`config.mk`:
```
export PLATFORM = ihp-sg13g2
export DESIGN_NAME = div_share_arbiter
export DESIGN_NICKNAME = d
export VERILOG_FILES = /design/src/rtl/div_share_pkg.sv /design/src/rtl/div_share_arbiter_res_fifo.sv /design/src/rtl/div_share_arbiter.sv
export SDC_FILE = /design/constraint.sdc
export NUM_CORES = 1
export LEC_CHECK = 0
export ABC_AREA = 1
export BUFFER_PORTS_ARGS = -buffer_cell sg13g2_buf_2
export CAP_MARGIN = 20
export CORE_MARGIN = 25
export CORE_UTILIZATION = 60
export DETAILED_ROUTE_END_ITERATION = 16
export GPL_ROUTABILITY_DRIVEN = 0
export PLACE_DENSITY = 0.87
export RECOVER_POWER = 100
export SLEW_MARGIN = 20
export SYNTH_ARGS = -nofsm -noshare
export SYNTH_HDL_FRONTEND = slang
export SYNTH_SLANG_ARGS = --single-unit
```
`constraint.sdc`:
```
create_clock -name clk -period 9.6 [get_ports clk]
set_input_delay 0.96 -clock clk [delete_from_list [all_inputs] [get_ports clk]]
set_output_delay 0.96 -clock clk [all_outputs]
set_load 0.02 [all_outputs]
```
`src/rtl/div_share_pkg.sv`:
```
// Shared types and widths for the divider-sharing arbiter and its result FIFOs.
package div_share_pkg;

   localparam int DIVIDEND_W = 16;
   localparam int DIVISOR_W  = 16;
   localparam int QUOT_W     = 16;
   localparam int FRAC_W     = 8;
   localparam int RES_W      = 1 + QUOT_W + FRAC_W;

   localparam logic REQ_CB = 1'b0;
   localparam logic REQ_CR = 1'b1;

   typedef enum logic [1:0] {IDLE, RUN, DRAIN} state_t;

   typedef struct packed {
      logic valid;
      logic id;
      logic div0;
   } tag_t;

endpackage

```
`src/rtl/div_share_arbiter_res_fifo.sv`:
```
// First-word-fall-through result FIFO; the data output holds the last popped word while empty.
module res_fifo
   import div_share_pkg::*;
#(
   parameter int DEPTH = 8,
   parameter int WIDTH = RES_W
) (
   input  logic                     clk,
   input  logic                     rst,
   input  logic                     i_wrEn,
   input  logic [WIDTH-1:0]         i_wrData,
   input  logic                     i_rdEn,
   output logic [WIDTH-1:0]         o_rdData,
   output logic                     o_valid,
   output logic [$clog2(DEPTH):0]   o_count
);

   localparam int AW = $clog2(DEPTH);

   logic [WIDTH-1:0]  r_mem [DEPTH];
   logic [AW-1:0]     r_wrPtr;
   logic [AW-1:0]     r_rdPtr;
   logic [AW:0]       r_count;
   logic [WIDTH-1:0]  r_last;
   logic              w_pop;

   assign w_pop = i_rdEn & (r_count != '0);

   always_ff @(posedge clk) begin
      if (i_wrEn) r_mem[r_wrPtr] <= i_wrData;
   end

   // Writes are never refused: the arbiter's credit check guarantees space.
   always_ff @(posedge clk or posedge rst) begin
      if (rst) begin
         r_wrPtr <= '0;
         r_rdPtr <= '0;
         r_count <= '0;
         r_last  <= '0;
      end else begin
         if (i_wrEn) r_wrPtr <= r_wrPtr + 1'b1;
         if (w_pop) begin
            r_rdPtr <= r_rdPtr + 1'b1;
            r_last  <= r_mem[r_rdPtr];
         end
         case ({i_wrEn, w_pop})
            2'b10:   r_count <= r_count + 1'b1;
            2'b01:   r_count <= r_count - 1'b1;
            default: r_count <= r_count;
         endcase
      end
   end

   assign o_valid  = (r_count != '0);
   assign o_rdData = o_valid ? r_mem[r_rdPtr] : r_last;
   assign o_count  = r_count;

endmodule

```
`src/rtl/div_share_arbiter.sv`:
```
// Round-robin sharing of one fixed-latency divider between the Cb and Cr transform paths,
// with tagged in-flight tracking and credit-limited per-requester result FIFOs.
module div_share_arbiter
   import div_share_pkg::*;
#(
   parameter int DIV_LAT   = 20,
   parameter int RES_DEPTH = 8
) (
   input  logic                  clk,
   input  logic                  rst,
   input  logic                  req0_valid,
   output logic                  req0_ready,
   input  logic [DIVIDEND_W-1:0] req0_dividend,
   input  logic [DIVISOR_W-1:0]  req0_divisor,
   input  logic                  req1_valid,
   output logic                  req1_ready,
   input  logic [DIVIDEND_W-1:0] req1_dividend,
   input  logic [DIVISOR_W-1:0]  req1_divisor,
   input  logic                  div_rfd,
   output logic                  div_nd,
   output logic [DIVIDEND_W-1:0] div_dividend,
   output logic [DIVISOR_W-1:0]  div_divisor,
   input  logic [QUOT_W-1:0]     div_quotient,
   input  logic [FRAC_W-1:0]     div_fractional,
   output logic                  res0_valid,
   input  logic                  res0_ready,
   output logic [QUOT_W-1:0]     res0_quotient,
   output logic [FRAC_W-1:0]     res0_fractional,
   output logic                  res0_div0,
   output logic                  res1_valid,
   input  logic                  res1_ready,
   output logic [QUOT_W-1:0]     res1_quotient,
   output logic [FRAC_W-1:0]     res1_fractional,
   output logic                  res1_div0,
   input  logic                  frame_end,
   output logic                  drain_done,
   output logic                  busy
);

   localparam int CNT_W = $clog2(RES_DEPTH) + 1;

   state_t                r_state;
   state_t                w_nextState;
   logic                  w_drainDoneNext;
   logic                  r_drainDone;
   logic                  r_lastGrant;
   logic [CNT_W-1:0]      r_inflight0;
   logic [CNT_W-1:0]      r_inflight1;
   logic [CNT_W-1:0]      w_count0;
   logic [CNT_W-1:0]      w_count1;
   logic [CNT_W:0]        w_occ0;
   logic [CNT_W:0]        w_occ1;
   logic                  w_elig0;
   logic                  w_elig1;
   logic                  w_grant0;
   logic                  w_grant1;
   logic                  r_nd;
   logic                  r_issueId;
   logic                  r_issueDiv0;
   logic [DIVIDEND_W-1:0] r_dividend;
   logic [DIVISOR_W-1:0]  r_divisor;
   tag_t                  r_tagPipe [DIV_LAT];
   tag_t                  w_wbTag;
   logic                  w_wr0;
   logic                  w_wr1;
   logic [RES_W-1:0]      w_wrData;
   logic [RES_W-1:0]      w_rd0;
   logic [RES_W-1:0]      w_rd1;

   // A requester may only issue while its queued plus in-flight results fit in its FIFO.
   assign w_occ0  = {1'b0, w_count0} + {1'b0, r_inflight0};
   assign w_occ1  = {1'b0, w_count1} + {1'b0, r_inflight1};
   assign w_elig0 = ~rst & req0_valid & div_rfd & (r_state != DRAIN)
                    & (w_occ0 < (CNT_W+1)'(RES_DEPTH));
   assign w_elig1 = ~rst & req1_valid & div_rfd & (r_state != DRAIN)
                    & (w_occ1 < (CNT_W+1)'(RES_DEPTH));
   assign w_grant0 = w_elig0 & (~w_elig1 | r_lastGrant);
   assign w_grant1 = w_elig1 & (~w_elig0 | ~r_lastGrant);
   assign req0_ready = w_grant0;
   assign req1_ready = w_grant1;

   always_ff @(posedge clk or posedge rst) begin
      if (rst) begin
         r_lastGrant <= REQ_CR;
         r_nd        <= 1'b0;
         r_issueId   <= REQ_CB;
         r_issueDiv0 <= 1'b0;
         r_dividend  <= '0;
         r_divisor   <= '0;
      end else begin
         r_nd <= w_grant0 | w_grant1;
         if (w_grant0) begin
            r_lastGrant <= REQ_CB;
            r_issueId   <= REQ_CB;
            r_issueDiv0 <= (req0_divisor == '0);
            r_dividend  <= req0_dividend;
            r_divisor   <= req0_divisor;
         end else if (w_grant1) begin
            r_lastGrant <= REQ_CR;
            r_issueId   <= REQ_CR;
            r_issueDiv0 <= (req1_divisor == '0);
            r_dividend  <= req1_dividend;
            r_divisor   <= req1_divisor;
         end
      end
   end

   // The tag leaves the last stage in the same cycle the divider presents its quotient.
   always_ff @(posedge clk or posedge rst) begin
      if (rst) begin
         for (int i = 0; i < DIV_LAT; i++) r_tagPipe[i] <= '0;
      end else begin
         r_tagPipe[0] <= '{valid: r_nd, id: r_issueId, div0: r_issueDiv0};
         for (int i = 1; i < DIV_LAT; i++) r_tagPipe[i] <= r_tagPipe[i-1];
      end
   end

   assign w_wbTag  = r_tagPipe[DIV_LAT-1];
   assign w_wr0    = w_wbTag.valid & (w_wbTag.id == REQ_CB);
   assign w_wr1    = w_wbTag.valid & (w_wbTag.id == REQ_CR);
   assign w_wrData = w_wbTag.div0 ? {1'b1, 16'hFFFF, 8'h00}
                                  : {1'b0, div_quotient, div_fractional};

   always_ff @(posedge clk or posedge rst) begin
      if (rst) begin
         r_inflight0 <= '0;
         r_inflight1 <= '0;
         r_state     <= IDLE;
         r_drainDone <= 1'b0;
      end else begin
         r_inflight0 <= r_inflight0 + CNT_W'(w_grant0) - CNT_W'(w_wr0);
         r_inflight1 <= r_inflight1 + CNT_W'(w_grant1) - CNT_W'(w_wr1);
         r_state     <= w_nextState;
         r_drainDone <= w_drainDoneNext;
      end
   end

   always_comb begin
      w_nextState     = r_state;
      w_drainDoneNext = 1'b0;
      busy            = (r_state == RUN) || (r_state == DRAIN);
      case (r_state)
         IDLE: begin
            if (frame_end) w_drainDoneNext = 1'b1;
            else if (req0_valid | req1_valid) w_nextState = RUN;
         end
         RUN: begin
            if (frame_end) w_nextState = DRAIN;
         end
         DRAIN: begin
            if ((r_inflight0 == '0) && (r_inflight1 == '0)
                && (w_count0 == '0) && (w_count1 == '0)) begin
               w_nextState     = IDLE;
               w_drainDoneNext = 1'b1;
            end
         end
         default: w_nextState = IDLE;
      endcase
   end

   assign drain_done   = r_drainDone;
   assign div_nd       = r_nd;
   assign div_dividend = r_dividend;
   assign div_divisor  = r_divisor;

   res_fifo #(.DEPTH(RES_DEPTH), .WIDTH(RES_W)) u_res0 (
      .clk      (clk),
      .rst      (rst),
      .i_wrEn   (w_wr0),
      .i_wrData (w_wrData),
      .i_rdEn   (res0_ready),
      .o_rdData (w_rd0),
      .o_valid  (res0_valid),
      .o_count  (w_count0)
   );

   res_fifo #(.DEPTH(RES_DEPTH), .WIDTH(RES_W)) u_res1 (
      .clk      (clk),
      .rst      (rst),
      .i_wrEn   (w_wr1),
      .i_wrData (w_wrData),
      .i_rdEn   (res1_ready),
      .o_rdData (w_rd1),
      .o_valid  (res1_valid),
      .o_count  (w_count1)
   );

   assign {res0_div0, res0_quotient, res0_fractional} = w_rd0;
   assign {res1_div0, res1_quotient, res1_fractional} = w_rd1;

endmodule

```
==> results of run 1 <==
-- worst min-delay path by stage --
stage                     slack (ns)             to     startpoint
after floorplan                 0.18   r_tagPipe[0]   r_tagPipe[3]
after global placement          0.18   r_tagPipe[1]   r_tagPipe[4]
after detailed placement        0.18  r_tagPipe[49]  r_tagPipe[52]
after CTS                       0.19  r_tagPipe[12]  r_tagPipe[15]
after global routing            0.19   r_tagPipe[7]  r_tagPipe[10]
final                           0.19   r_tagPipe[7]  r_tagPipe[10]
-- cells in the final DEF (no fill, tap or decap), types with 5 or more instances in the layout --
cell type and instances:
sg13g2_nand2_1 545, sg13g2_inv_1 55, sg13g2_xnor2_1 25, sg13g2_dfrbpq_1 577
sg13g2_nand2_2 7, sg13g2_buf_2 92, sg13g2_o21ai_1 414, sg13g2_nand2b_1 178
sg13g2_buf_1 423, sg13g2_nor4_1 7, sg13g2_buf_16 98, sg13g2_nor2b_1 10
sg13g2_a22oi_1 61, sg13g2_nor2_1 219, sg13g2_a221oi_1 5, sg13g2_a21oi_1 240
sg13g2_tiehi 400, sg13g2_nand3_1 182
-- through the flow --
step,instances,setup WS [ns]
global placement,3461,6.65
global route,3560,6.32
CTS,3560,6.51
floorplan,3209,4.11
finish,3560,6.52
detailed placement,3461,6.55
-- critical path, stage by stage, from the launching register on --
cell             delay, ns
sg13g2_dfrbpq_1       0.27
sg13g2_buf_1          0.22
sg13g2_nand2_1        0.09
sg13g2_inv_1          0.13
sg13g2_buf_1          0.20
sg13g2_buf_1          0.21
sg13g2_buf_1          0.21
sg13g2_a22oi_1        0.09
sg13g2_nand3_1        0.06
sg13g2_nand2_1        0.09
sg13g2_a21oi_1        0.09
sg13g2_buf_1          0.14
-- flip-flops by register name, summed over array words and instances, names as in the netlist, 2 cells and up --
name            flops
u_res1.o_count      4
r_tagPipe          60
u_res1.r_last      25
u_res1.r_rdPtr      3
u_res1.r_mem      200
div_dividend       16
u_res1.r_wrPtr      3
u_res0.o_count      4
u_res0.r_rdPtr      3
u_res0.r_wrPtr      3
u_res0.r_last      25
r_state             2
u_res0.r_mem      200
r_inflight1         4
r_inflight0         4
div_divisor        16
-- area by class of cell --
cell class / count / area, sq um / share of cell area
flip-flops and latches: 577 / 28300 / 0.503
multi-input cells: 1910 / 16300 / 0.290
clock buffers: 98 / 4450 / 0.0791
repair buffers: 515 / 3900 / 0.0695
tie cells: 400 / 2900 / 0.0517
inverters: 59 / 363 / 0.00646
clock inverters: 1 / 5.44 / 0.0000969
-- power breakdown --
part | total [uW] | switching [uW] | internal, uW
logic | 1980 | 1330 | 649
clock network | 2190 | 712 | 1480
registers | 4100 | 224 | 3880
-- logic make-up after synthesis --
group | share of synthesized area
buf+inv | 0.0614
simple gates | 0.194
flops | 0.595
compound gates | 0.142
other cells | 0.000153
xor+xnor | 0.00885
-- layer usage --
layer / vias to the layer above / GRT usage / wire (um)
Metal1: 10900 / - / -
Metal2: 10400 / 0.300 / 52300
Metal3: 1119 / 0.165 / 40000
Metal4: 21 / 0.00412 / 6790
Metal5: - / 0 / 136
==> flow_summary.json, run 1 <==
{
  "die-area_sq_um": 110000,
  "regToRegEndpoint": "u_res0.r_mem[1][20]",
  "count_of_boundary_i_o_pins": 185,
  "p_total_uw": 8280,
  "area.growth.synth_to_final_pct": 18.2,
  "detail_route.wirelength_um": 99200,
  "timing_worst_slew_pin_value_ns": 0.468,
  "cellLeakagePower_uw": 1.85,
  "placeableCoreArea_sq_um": 78500,
  "grt_first_pass_wirelength_um": 153000,
  "final_min_period_over_clock_period": 0.320,
  "synthesis.area_sq_um": 47500,
  "first_global_vias": 21700,
  "fin_util": 0.715,
  "tap_cells": 0,
  "cp_data_arrival_time_ns": 2.12,
  "reg2reg_slack_ns": 7.40,
  "crit_end": "res0_quotient[5]",
  "placedInstanceArea_sq_um": 52000,
  "n_fill_cell": 3295,
  "drt_pre_antenna_iters": 5,
  "route.vias.total": 22500,
  "synthesis.instances": 2810,
  "startpoint": "u_res0.r_rdPtr[0]",
  "setup_bufs_post_cts": 0,
  "clk_pin_slew_ns": 0.02,
  "synth-warning-count": 1,
  "max_freq_mhz": 325,
  "tritoncts.num_buffers": 90,
  "via_per_inst": 6.31,
  "skew_ns": 0.00965,
  "top_post_synthesis_cells_by_area": "sg13g2_dfrbpq_1 59%, sg13g2_nand2_1 8.2%, sg13g2_o21ai_1 7.9%",
  "final_total_negative_setup_slack_ns": 0,
  "failed_checks": "max-fanout violations",
  "maxSlewHeadroom": 0.813,
  "postSynth.topFlopCell": "sg13g2_dfrbpq_1",
  "final_max_tran_viols": 0,
  "drv_fanout": 1,
  "cts_tree": "built",
  "final-setup-viol-count": 0,
  "grt_max_degree": 17,
  "timing.critical_path.to_type": "output pin",
  "gr-total-overflow": 0,
  "yosysUniqueCellTypes": 32,
  "detail_route.iter0.violations": 1635,
  "htree_levels": 4,
  "cts.sink_count": 577,
  "ctsResizeCount": 0,
  "ant_nets": 0,
  "timing.hold.worst_path_depth": 0,
  "io_buffer_count": 184,
  "max-cap-violations": 0,
  "path_class": "reg2out",
  "antenna_found_initial": 0,
  "crit-reg2reg-launch": "r_tagPipe[1]",
  "finalHoldViolCount": 0,
  "root_buffer": "sg13g2_buf_16",
  "critPathRequiredTime_ns": 8.64,
  "post-route-cell-area_sq_um": 56200,
  "synth_largest_area_cell": "sg13g2_dfrbpq_1",
  "number_of_diodes": 0,
  "layout-drive-gt1-share": 0.0579,
  "groute.usage.overall": 0.114,
  "fp.dieW_um": 331,
  "ys_seq_area_frac": 0.595,
  "holdBufCountCts": 0,
  "final.min_clock_period_ns": 3.08,
  "avgSynthCellArea_sq_um": 16.9,
  "wire_per_inst_um": 27.9,
  "die_height_um": 331,
  "setup.worst_path.start_class": "flip-flop",
  "dpl.hpwl_um": 73300,
  "count_of_nets_after_finishing": 3649,
  "clk_latency_ns": 0.32,
  "drc": 0,
  "ys_ff_latch": 577,
  "vdd_ir_drop_max_uv": 3300,
  "status": "finished, violations left",
  "crit_fanout": 8,
  "yosys.cell_count.top_type": "sg13g2_dfrbpq_1",
  "min_path_type": "reg2reg",
  "synth_top_cells_by_count": "577 x sg13g2_dfrbpq_1, 535 x sg13g2_nand2_1, 414 x sg13g2_o21ai_1",
  "power_density_nw_per_um2": 147,
  "hold_ws_ns": 0.190,
  "post-synth-top-area-fraction": 0.595,
  "cts_max_path_buffers": 3,
  "rsz0062_at_grt": "no",
  "start_util": 0.605,
  "fp-row-count": 74,
  "worst_r2r_path_depth": 9
}
(Power assumes the default switching activity.)
==> run 2: changes to the inputs <==
CORE_UTILIZATION = 54   (was 60)
PLACE_DENSITY = 0.82   (was 0.87)
clock period = 2.6 ns   (was 9.6 ns; I/O delays follow)
==> run 2 against run 1 <==
Compared with the run above:
- the flow still finishes with violations (max-fanout violations)
- via count is 7.2% lower
- clock power rose to 3.7 times the previous value
- critical endpoint is now res0_fractional[6]
- global-route usage decreased by 1.7 points
- worst hold slack worse by 0.092 ns
- register-to-register slack worse by 6.8 ns
==> flow_summary.json, run 2 (synthesis results as in run 1) <==
{
  "io_buffer_count": 184,
  "clk_pin_slew_ns": 0.02,
  "die-area_sq_um": 120000,
  "p_total_uw": 30300,
  "post-route-cell-area_sq_um": 56300,
  "final.min_clock_period_ns": 2.25,
  "tritoncts.num_buffers": 90,
  "groute.usage.overall": 0.0967,
  "tap_cells": 0,
  "path_class": "reg2out",
  "crit_fanout": 8,
  "maxSlewHeadroom": 0.741,
  "grt_max_degree": 17,
  "vdd_ir_drop_max_uv": 14700,
  "cts_max_path_buffers": 3,
  "n_fill_cell": 4285,
  "max_freq_mhz": 445,
  "status": "finished, violations left",
  "final_max_tran_viols": 0,
  "fp-row-count": 78,
  "critical-path-slowest-cell": "sg13g2_nor2_1",
  "placeableCoreArea_sq_um": 87300,
  "top_regs": "u_res0.r_mem (200), u_res1.r_mem (200), r_tagPipe (60)",
  "detail_route.iter0.violations": 1208,
  "cts.sink_count": 577,
  "regToRegEndpoint": "u_res0.r_mem[2][21]",
  "layout-drive-gt1-share": 0.0582,
  "timing.critical_path.to_type": "output pin",
  "multi_input_comb_area_sq_um": 16300,
  "final_cell_count_no_fill": 3576,
  "count_of_boundary_i_o_pins": 185,
  "setup.worst_path.start_class": "flip-flop",
  "worstHoldEndpoint": "r_state[0]",
  "start_util": 0.544,
  "via_per_inst": 5.83,
  "mostFrequentLayoutCell": "sg13g2_dfrbpq_1",
  "skew_ns": 0.00924,
  "critPathRequiredTime_ns": 2.34,
  "route.metal4.wl_um": 2490,
  "wl_metal2_um": 48400,
  "area.growth.synth_to_final_pct": 18.4,
  "metal3_length_um": 41000,
  "cts_tree": "built",
  "drv_fanout": 1,
  "startpoint": "u_res0.r_rdPtr[0]",
  "antenna_found_initial": 0,
  "cp_data_arrival_time_ns": 1.99,
  "crit_chain": "buf_1 -> nor2_1 -> buf_1 -> buf_1 -> a22oi_1 -> nand3_1 -> nand2_1 -> a21oi_1 -> buf_1",
  "first_global_vias": 21000,
  "cpMostUsedCell": "sg13g2_buf_1",
  "final_cell_mix": "577 x sg13g2_dfrbpq_1, 545 x sg13g2_nand2_1, 435 x sg13g2_buf_1",
  "drc": 0,
  "post_placement_cell_count": 3477,
  "die_height_um": 347,
  "power_density_nw_per_um2": 539,
  "max-cap-violations": 0,
  "count_of_nets_after_finishing": 3665,
  "hold_ws_ns": 0.0981,
  "ctsResizeCount": 0,
  "final_total_negative_setup_slack_ns": 0,
  "critical-path-top-delay-family": "buffers and inverters",
  "worst_path_largest_cell_delay_ns": 0.28,
  "clk_latency_ns": 0.33,
  "detail_route.wirelength_um": 92000,
  "grt_first_pass_wirelength_um": 142000,
  "ant_nets": 0,
  "finalHoldViolCount": 0,
  "final_min_period_over_clock_period": 0.865,
  "fp.dieW_um": 347,
  "worstHoldStart": "frame_end",
  "min_path_type": "in2reg",
  "cellLeakagePower_uw": 2.32,
  "gr-total-overflow": 0,
  "root_buffer": "sg13g2_buf_16",
  "setup_bufs_post_cts": 0,
  "drt_pre_antenna_iters": 5,
  "timing_worst_slew_pin_value_ns": 0.649,
  "crit-reg2reg-launch": "r_tagPipe[1]",
  "dpl.hpwl_um": 70200,
  "timing.hold.worst_path_depth": 2,
  "holdBufCountCts": 0,
  "reg2reg_slack_ns": 0.56,
  "placedInstanceArea_sq_um": 52100,
  "worst_r2r_path_depth": 6,
  "wire_per_inst_um": 25.7,
  "final-setup-viol-count": 0,
  "number_of_diodes": 0,
  "route.vias.total": 20800,
  "failed_checks": "max-fanout violations",
  "htree_levels": 4,
  "final-seq-area_sq_um": 28300,
  "rsz0062_at_grt": "no",
  "critPathBufInv": 4
}
[run 2: cell count changes in the layout (fill, tap and decap cells not counted)]
cell and change:
sg13g2_buf_1 +12, sg13g2_buf_2 +3, sg13g2_dlygate4sd2_1 +1, sg13g2_inv_1 +2, sg13g2_inv_2 +1, sg13g2_inv_4 -1
sg13g2_inv_8 -2, sg13g2_nor2b_1 -1, sg13g2_nor2b_2 +1
[run 2: worst reg2reg max path: stages, from the launching register on]
cell,delay (ns)
sg13g2_dfrbpq_1,0.17
sg13g2_nand2b_1,0.23
sg13g2_nor2_1,0.20
sg13g2_nand3_1,0.58
sg13g2_dlygate4sd2_1,0.43
sg13g2_buf_1,0.16
sg13g2_o21ai_1,0.12
[run 2: report_power, final]
part           total [uW]  switching [uW]  internal (uW)
Sequential          15100             755          14300
Clock                8110            2640           5470
Combinational        7140            4730           2400
[run 2: final cells by class]
class | count | area share
tie | 400 | 0.0516
inverter | 59 | 0.00593
clock buffer | 98 | 0.0790
timing repair buffer | 531 | 0.0717
multi-input combinational | 1910 | 0.290
sequential | 577 | 0.502
clock inverter | 1 | 0.0000967
[run 2: worst max-delay path by stage]
stage,end,cells past startpoint,slack (ns)
finish,res0_fractional[6],9,0.35
detailed placement,res0_fractional[6],9,0.77
global route,res0_fractional[6],9,0.19
global placement,u_res0.r_mem[2][20],6,0.78
CTS,res1_quotient[7],10,0.39
floorplan,req1_ready,8,0.68
[run 2: through the flow]
step / worst slack (ns) / util
6_report: 0.352 / 0.645
3_3_place_gp: 0.783 / 0.597
2_1_floorplan: 0.675 / -
3_5_place_dp: 0.769 / 0.597
4_1_cts: 0.391 / 0.648
5_1_grt: 0.190 / 0.645
[run 2: routing by layer]
metal | global-route usage | vias to the layer above | part of all wire
Metal3 | 0.159 | 460 | 0.45
Metal5 | 0 | - | 0.000087
Metal1 | - | 10900 | -
Metal4 | 0.000661 | 3 | 0.027
Metal2 | 0.235 | 9465 | 0.53
==> run 3: changes to the inputs <==
ABC_AREA = unset   (was 1)
SYNTH_HIERARCHICAL = 1   (was unset)
==> run 3 against run 2 <==
Compared with the run above:
- the run still ends with max-fanout violations unresolved
- clock power hardly changed
- critical path type unchanged
- highest routed layer unchanged
- die area is 1.6% higher
- worst setup slack worse by 0.019 ns
- sequential share of layout area is 0.065 points lower
- global-route usage is 0.80 points lower
- sequential power hardly changed
==> flow_summary.json, run 3 <==
{
  "placeableCoreArea_sq_um": 88000,
  "synthesis.area_sq_um": 48400,
  "post-synth-top-area-fraction": 0.584,
  "vdd_ir_drop_max_uv": 9570,
  "n_fill_cell": 3854,
  "holdBufCountCts": 0,
  "grt_first_pass_wirelength_um": 128000,
  "route.vias.total": 15600,
  "critical-path-slowest-cell": "sg13g2_inv_1",
  "synth_largest_area_cell": "sg13g2_dfrbpq_1",
  "timing.hold.worst_path_depth": 2,
  "wl_metal2_um": 44700,
  "area.growth.synth_to_final_pct": 16.4,
  "switching_power_uw": 6100,
  "dpl.hpwl_um": 62200,
  "fp-row-count": 78,
  "final_total_negative_setup_slack_ns": 0,
  "via_per_inst": 6.14,
  "setup_bufs_post_cts": 0,
  "synth_top_cells_by_count": "701 x sg13g2_mux2_1, 577 x sg13g2_dfrbpq_1, 52 x sg13g2_buf_1",
  "wire_per_inst_um": 33.1,
  "clk_pin_slew_ns": 0.02,
  "worstHoldEndpoint": "r_state[0]",
  "drv_fanout": 1,
  "metal3_length_um": 37600,
  "die_height_um": 349,
  "drc": 0,
  "synth-warning-count": 5,
  "cp_data_arrival_time_ns": 2.01,
  "intPower_uw": 23200,
  "failed_checks": "max-fanout violations",
  "yosysUniqueCellTypes": 40,
  "io_buffer_count": 184,
  "yosys.cell_count.top_type": "sg13g2_mux2_1",
  "max_freq_mhz": 441,
  "status": "finished, violations left",
  "top_post_synthesis_cells_by_area": "sg13g2_dfrbpq_1 58%, sg13g2_mux2_1 26%, sg13g2_mux4_1 3.9%",
  "power.switching_fraction": 0.208,
  "cellLeakagePower_uw": 2.42,
  "worstHoldStart": "frame_end",
  "timing_worst_slew_pin_value_ns": 0.687,
  "gr-total-overflow": 0,
  "htree_levels": 4,
  "rsz0062_at_grt": "no",
  "first_global_vias": 17200,
  "final-setup-viol-count": 0,
  "worst_path_largest_cell_delay_ns": 0.39,
  "finalHoldViolCount": 0,
  "power_frac_seq": 0.511,
  "postSynth.topFlopCell": "sg13g2_dfrbpq_1",
  "root_buffer": "sg13g2_buf_16",
  "crit-reg2reg-launch": "u_res1/o_count[1]",
  "number_of_diodes": 0,
  "combinationalPowerShare": 0.212,
  "fp.dieW_um": 349,
  "avgSynthCellArea_sq_um": 27.0,
  "start_util": 0.550,
  "power_density_nw_per_um2": 520,
  "top_regs": "u_res0/r_mem (200), u_res1/r_mem (200), r_tagPipe (60)",
  "clk_latency_ns": 0.32,
  "skew_ns": 0.00819,
  "antenna_found_initial": 0,
  "tap_cells": 0,
  "tritoncts.num_buffers": 90,
  "final_max_tran_viols": 0,
  "fin_util": 0.640,
  "setup.worst_path.start_class": "flip-flop",
  "ys_seq_area_frac": 0.584,
  "cts_tree": "built",
  "worst_r2r_path_depth": 10,
  "crit_fanout": 8,
  "crit_chain": "buf_1 -> nor4_1 -> inv_1 -> buf_1 -> mux2_1 -> buf_2",
  "maxSlewHeadroom": 0.726,
  "drt_pre_antenna_iters": 4,
  "ctsResizeCount": 0,
  "cts.sink_count": 577,
  "ys_ff_latch": 577,
  "groute.usage.overall": 0.0887,
  "die-area_sq_um": 122000,
  "mostFrequentLayoutCell": "sg13g2_mux2_1",
  "path_class": "reg2out",
  "cts_max_path_buffers": 3,
  "final_cell_mix": "701 x sg13g2_mux2_1, 577 x sg13g2_dfrbpq_1, 400 x sg13g2_tiehi",
  "critPathBufInv": 4,
  "critical-path-top-delay-family": "buffers and inverters",
  "reg2reg_slack_ns": 0.62,
  "count_of_nets_after_finishing": 2623,
  "ant_nets": 0,
  "clock_power_share": 0.277,
  "cpMostUsedCell": "sg13g2_buf_1",
  "layout-drive-gt1-share": 0.0892,
  "critPathRequiredTime_ns": 2.34,
  "min_path_type": "in2reg",
  "grt_max_degree": 17,
  "final_min_period_over_clock_period": 0.872,
  "count_of_boundary_i_o_pins": 185,
  "route.metal4.wl_um": 1670,
  "synthesis.instances": 1796,
  "final.min_clock_period_ns": 2.27,
  "detail_route.wirelength_um": 84000,
  "timing.critical_path.to_type": "output pin",
  "detail_route.iter0.violations": 791,
  "regToRegEndpoint": "div_dividend[4]",
  "max-cap-violations": 0
}
run 3: metrics by stage:
stage	instance area, sq um	setup WS, ns	total power [uW]	hold slack, ns	std cells
5_1_grt	56400	0.108	30200	0.0262	2534
3_3_place_gp	52100	0.839	21200	0.184	2435
6_report	56400	0.332	29300	0.0786	2534
4_1_cts	56600	0.360	29600	0.0195	2534
3_5_place_dp	52100	0.658	21400	0.184	2435
2_1_floorplan	51300	0.471	20100	0.184	2194
run 3: worst max path at each step:
stage | cells after the start | start | endpoint | slack [ns]
floorplan | 7 | rst | r_inflight0[1] | 0.47
global placement | 6 | u_res1/r_rdPtr[1] | res1_fractional[1] | 0.84
detailed placement | 9 | rst | div_dividend[6] | 0.66
CTS | 7 | u_res0/o_count[0] | req1_ready | 0.36
global route | 6 | u_res1/o_count[0] | res1_quotient[2] | 0.11
finish | 6 | u_res1/o_count[0] | res1_fractional[4] | 0.33
run 3: cell families (layout without fill, tap and decap cells):
logic type | Yosys count | after routing | synth area share
AOI/OAI and AO/OA | 76 | 76 | 0.0156
xor gates and xnor gates | 29 | 29 | 0.00869
buffers and inverters | 215 | 555 | 0.0572
DFF | 577 | 577 | 0.584
muxes | 763 | 763 | 0.307
other | 2 | 400 | 0.000300
and+or+nand+nor | 134 | 134 | 0.0274
run 3: cell type report:
| type | count | area (sq um) | area share |
|---|---|---|---|
| Sequential cell | 577 | 28300 | 0.502 |
| Clock inverter | 1 | 5.44 | 0.0000966 |
| Clock buffer | 98 | 4450 | 0.0789 |
| Multi-Input combinational cell | 1002 | 17300 | 0.307 |
| Timing Repair Buffer | 410 | 3170 | 0.0563 |
| Inverter | 46 | 252 | 0.00447 |
| Tie cell | 400 | 2900 | 0.0515 |
run 3: power groups by stage:
| stage | combinational, uW | clock, uW | sequential [uW] |
|---|---|---|---|
| 6_report | 6200 | 8120 | 15000 |
| 5_1_grt | 6640 | 8500 | 15100 |
| 4_1_cts | 6400 | 8170 | 15000 |
| 3_5_place_dp | 6370 | 0 | 15100 |
| 3_3_place_gp | 6250 | 0 | 15000 |
| 2_1_floorplan | 5180 | 0 | 14900 |
run 3: metal layers:
metal | global-route usage | up-vias | share of wire
Metal3 | 0.144 | 240 | 0.45
Metal5 | 0 | - | 0.00025
Metal1 | - | 7992 | -
Metal4 | 0.00194 | 7 | 0.020
Metal2 | 0.216 | 7311 | 0.53
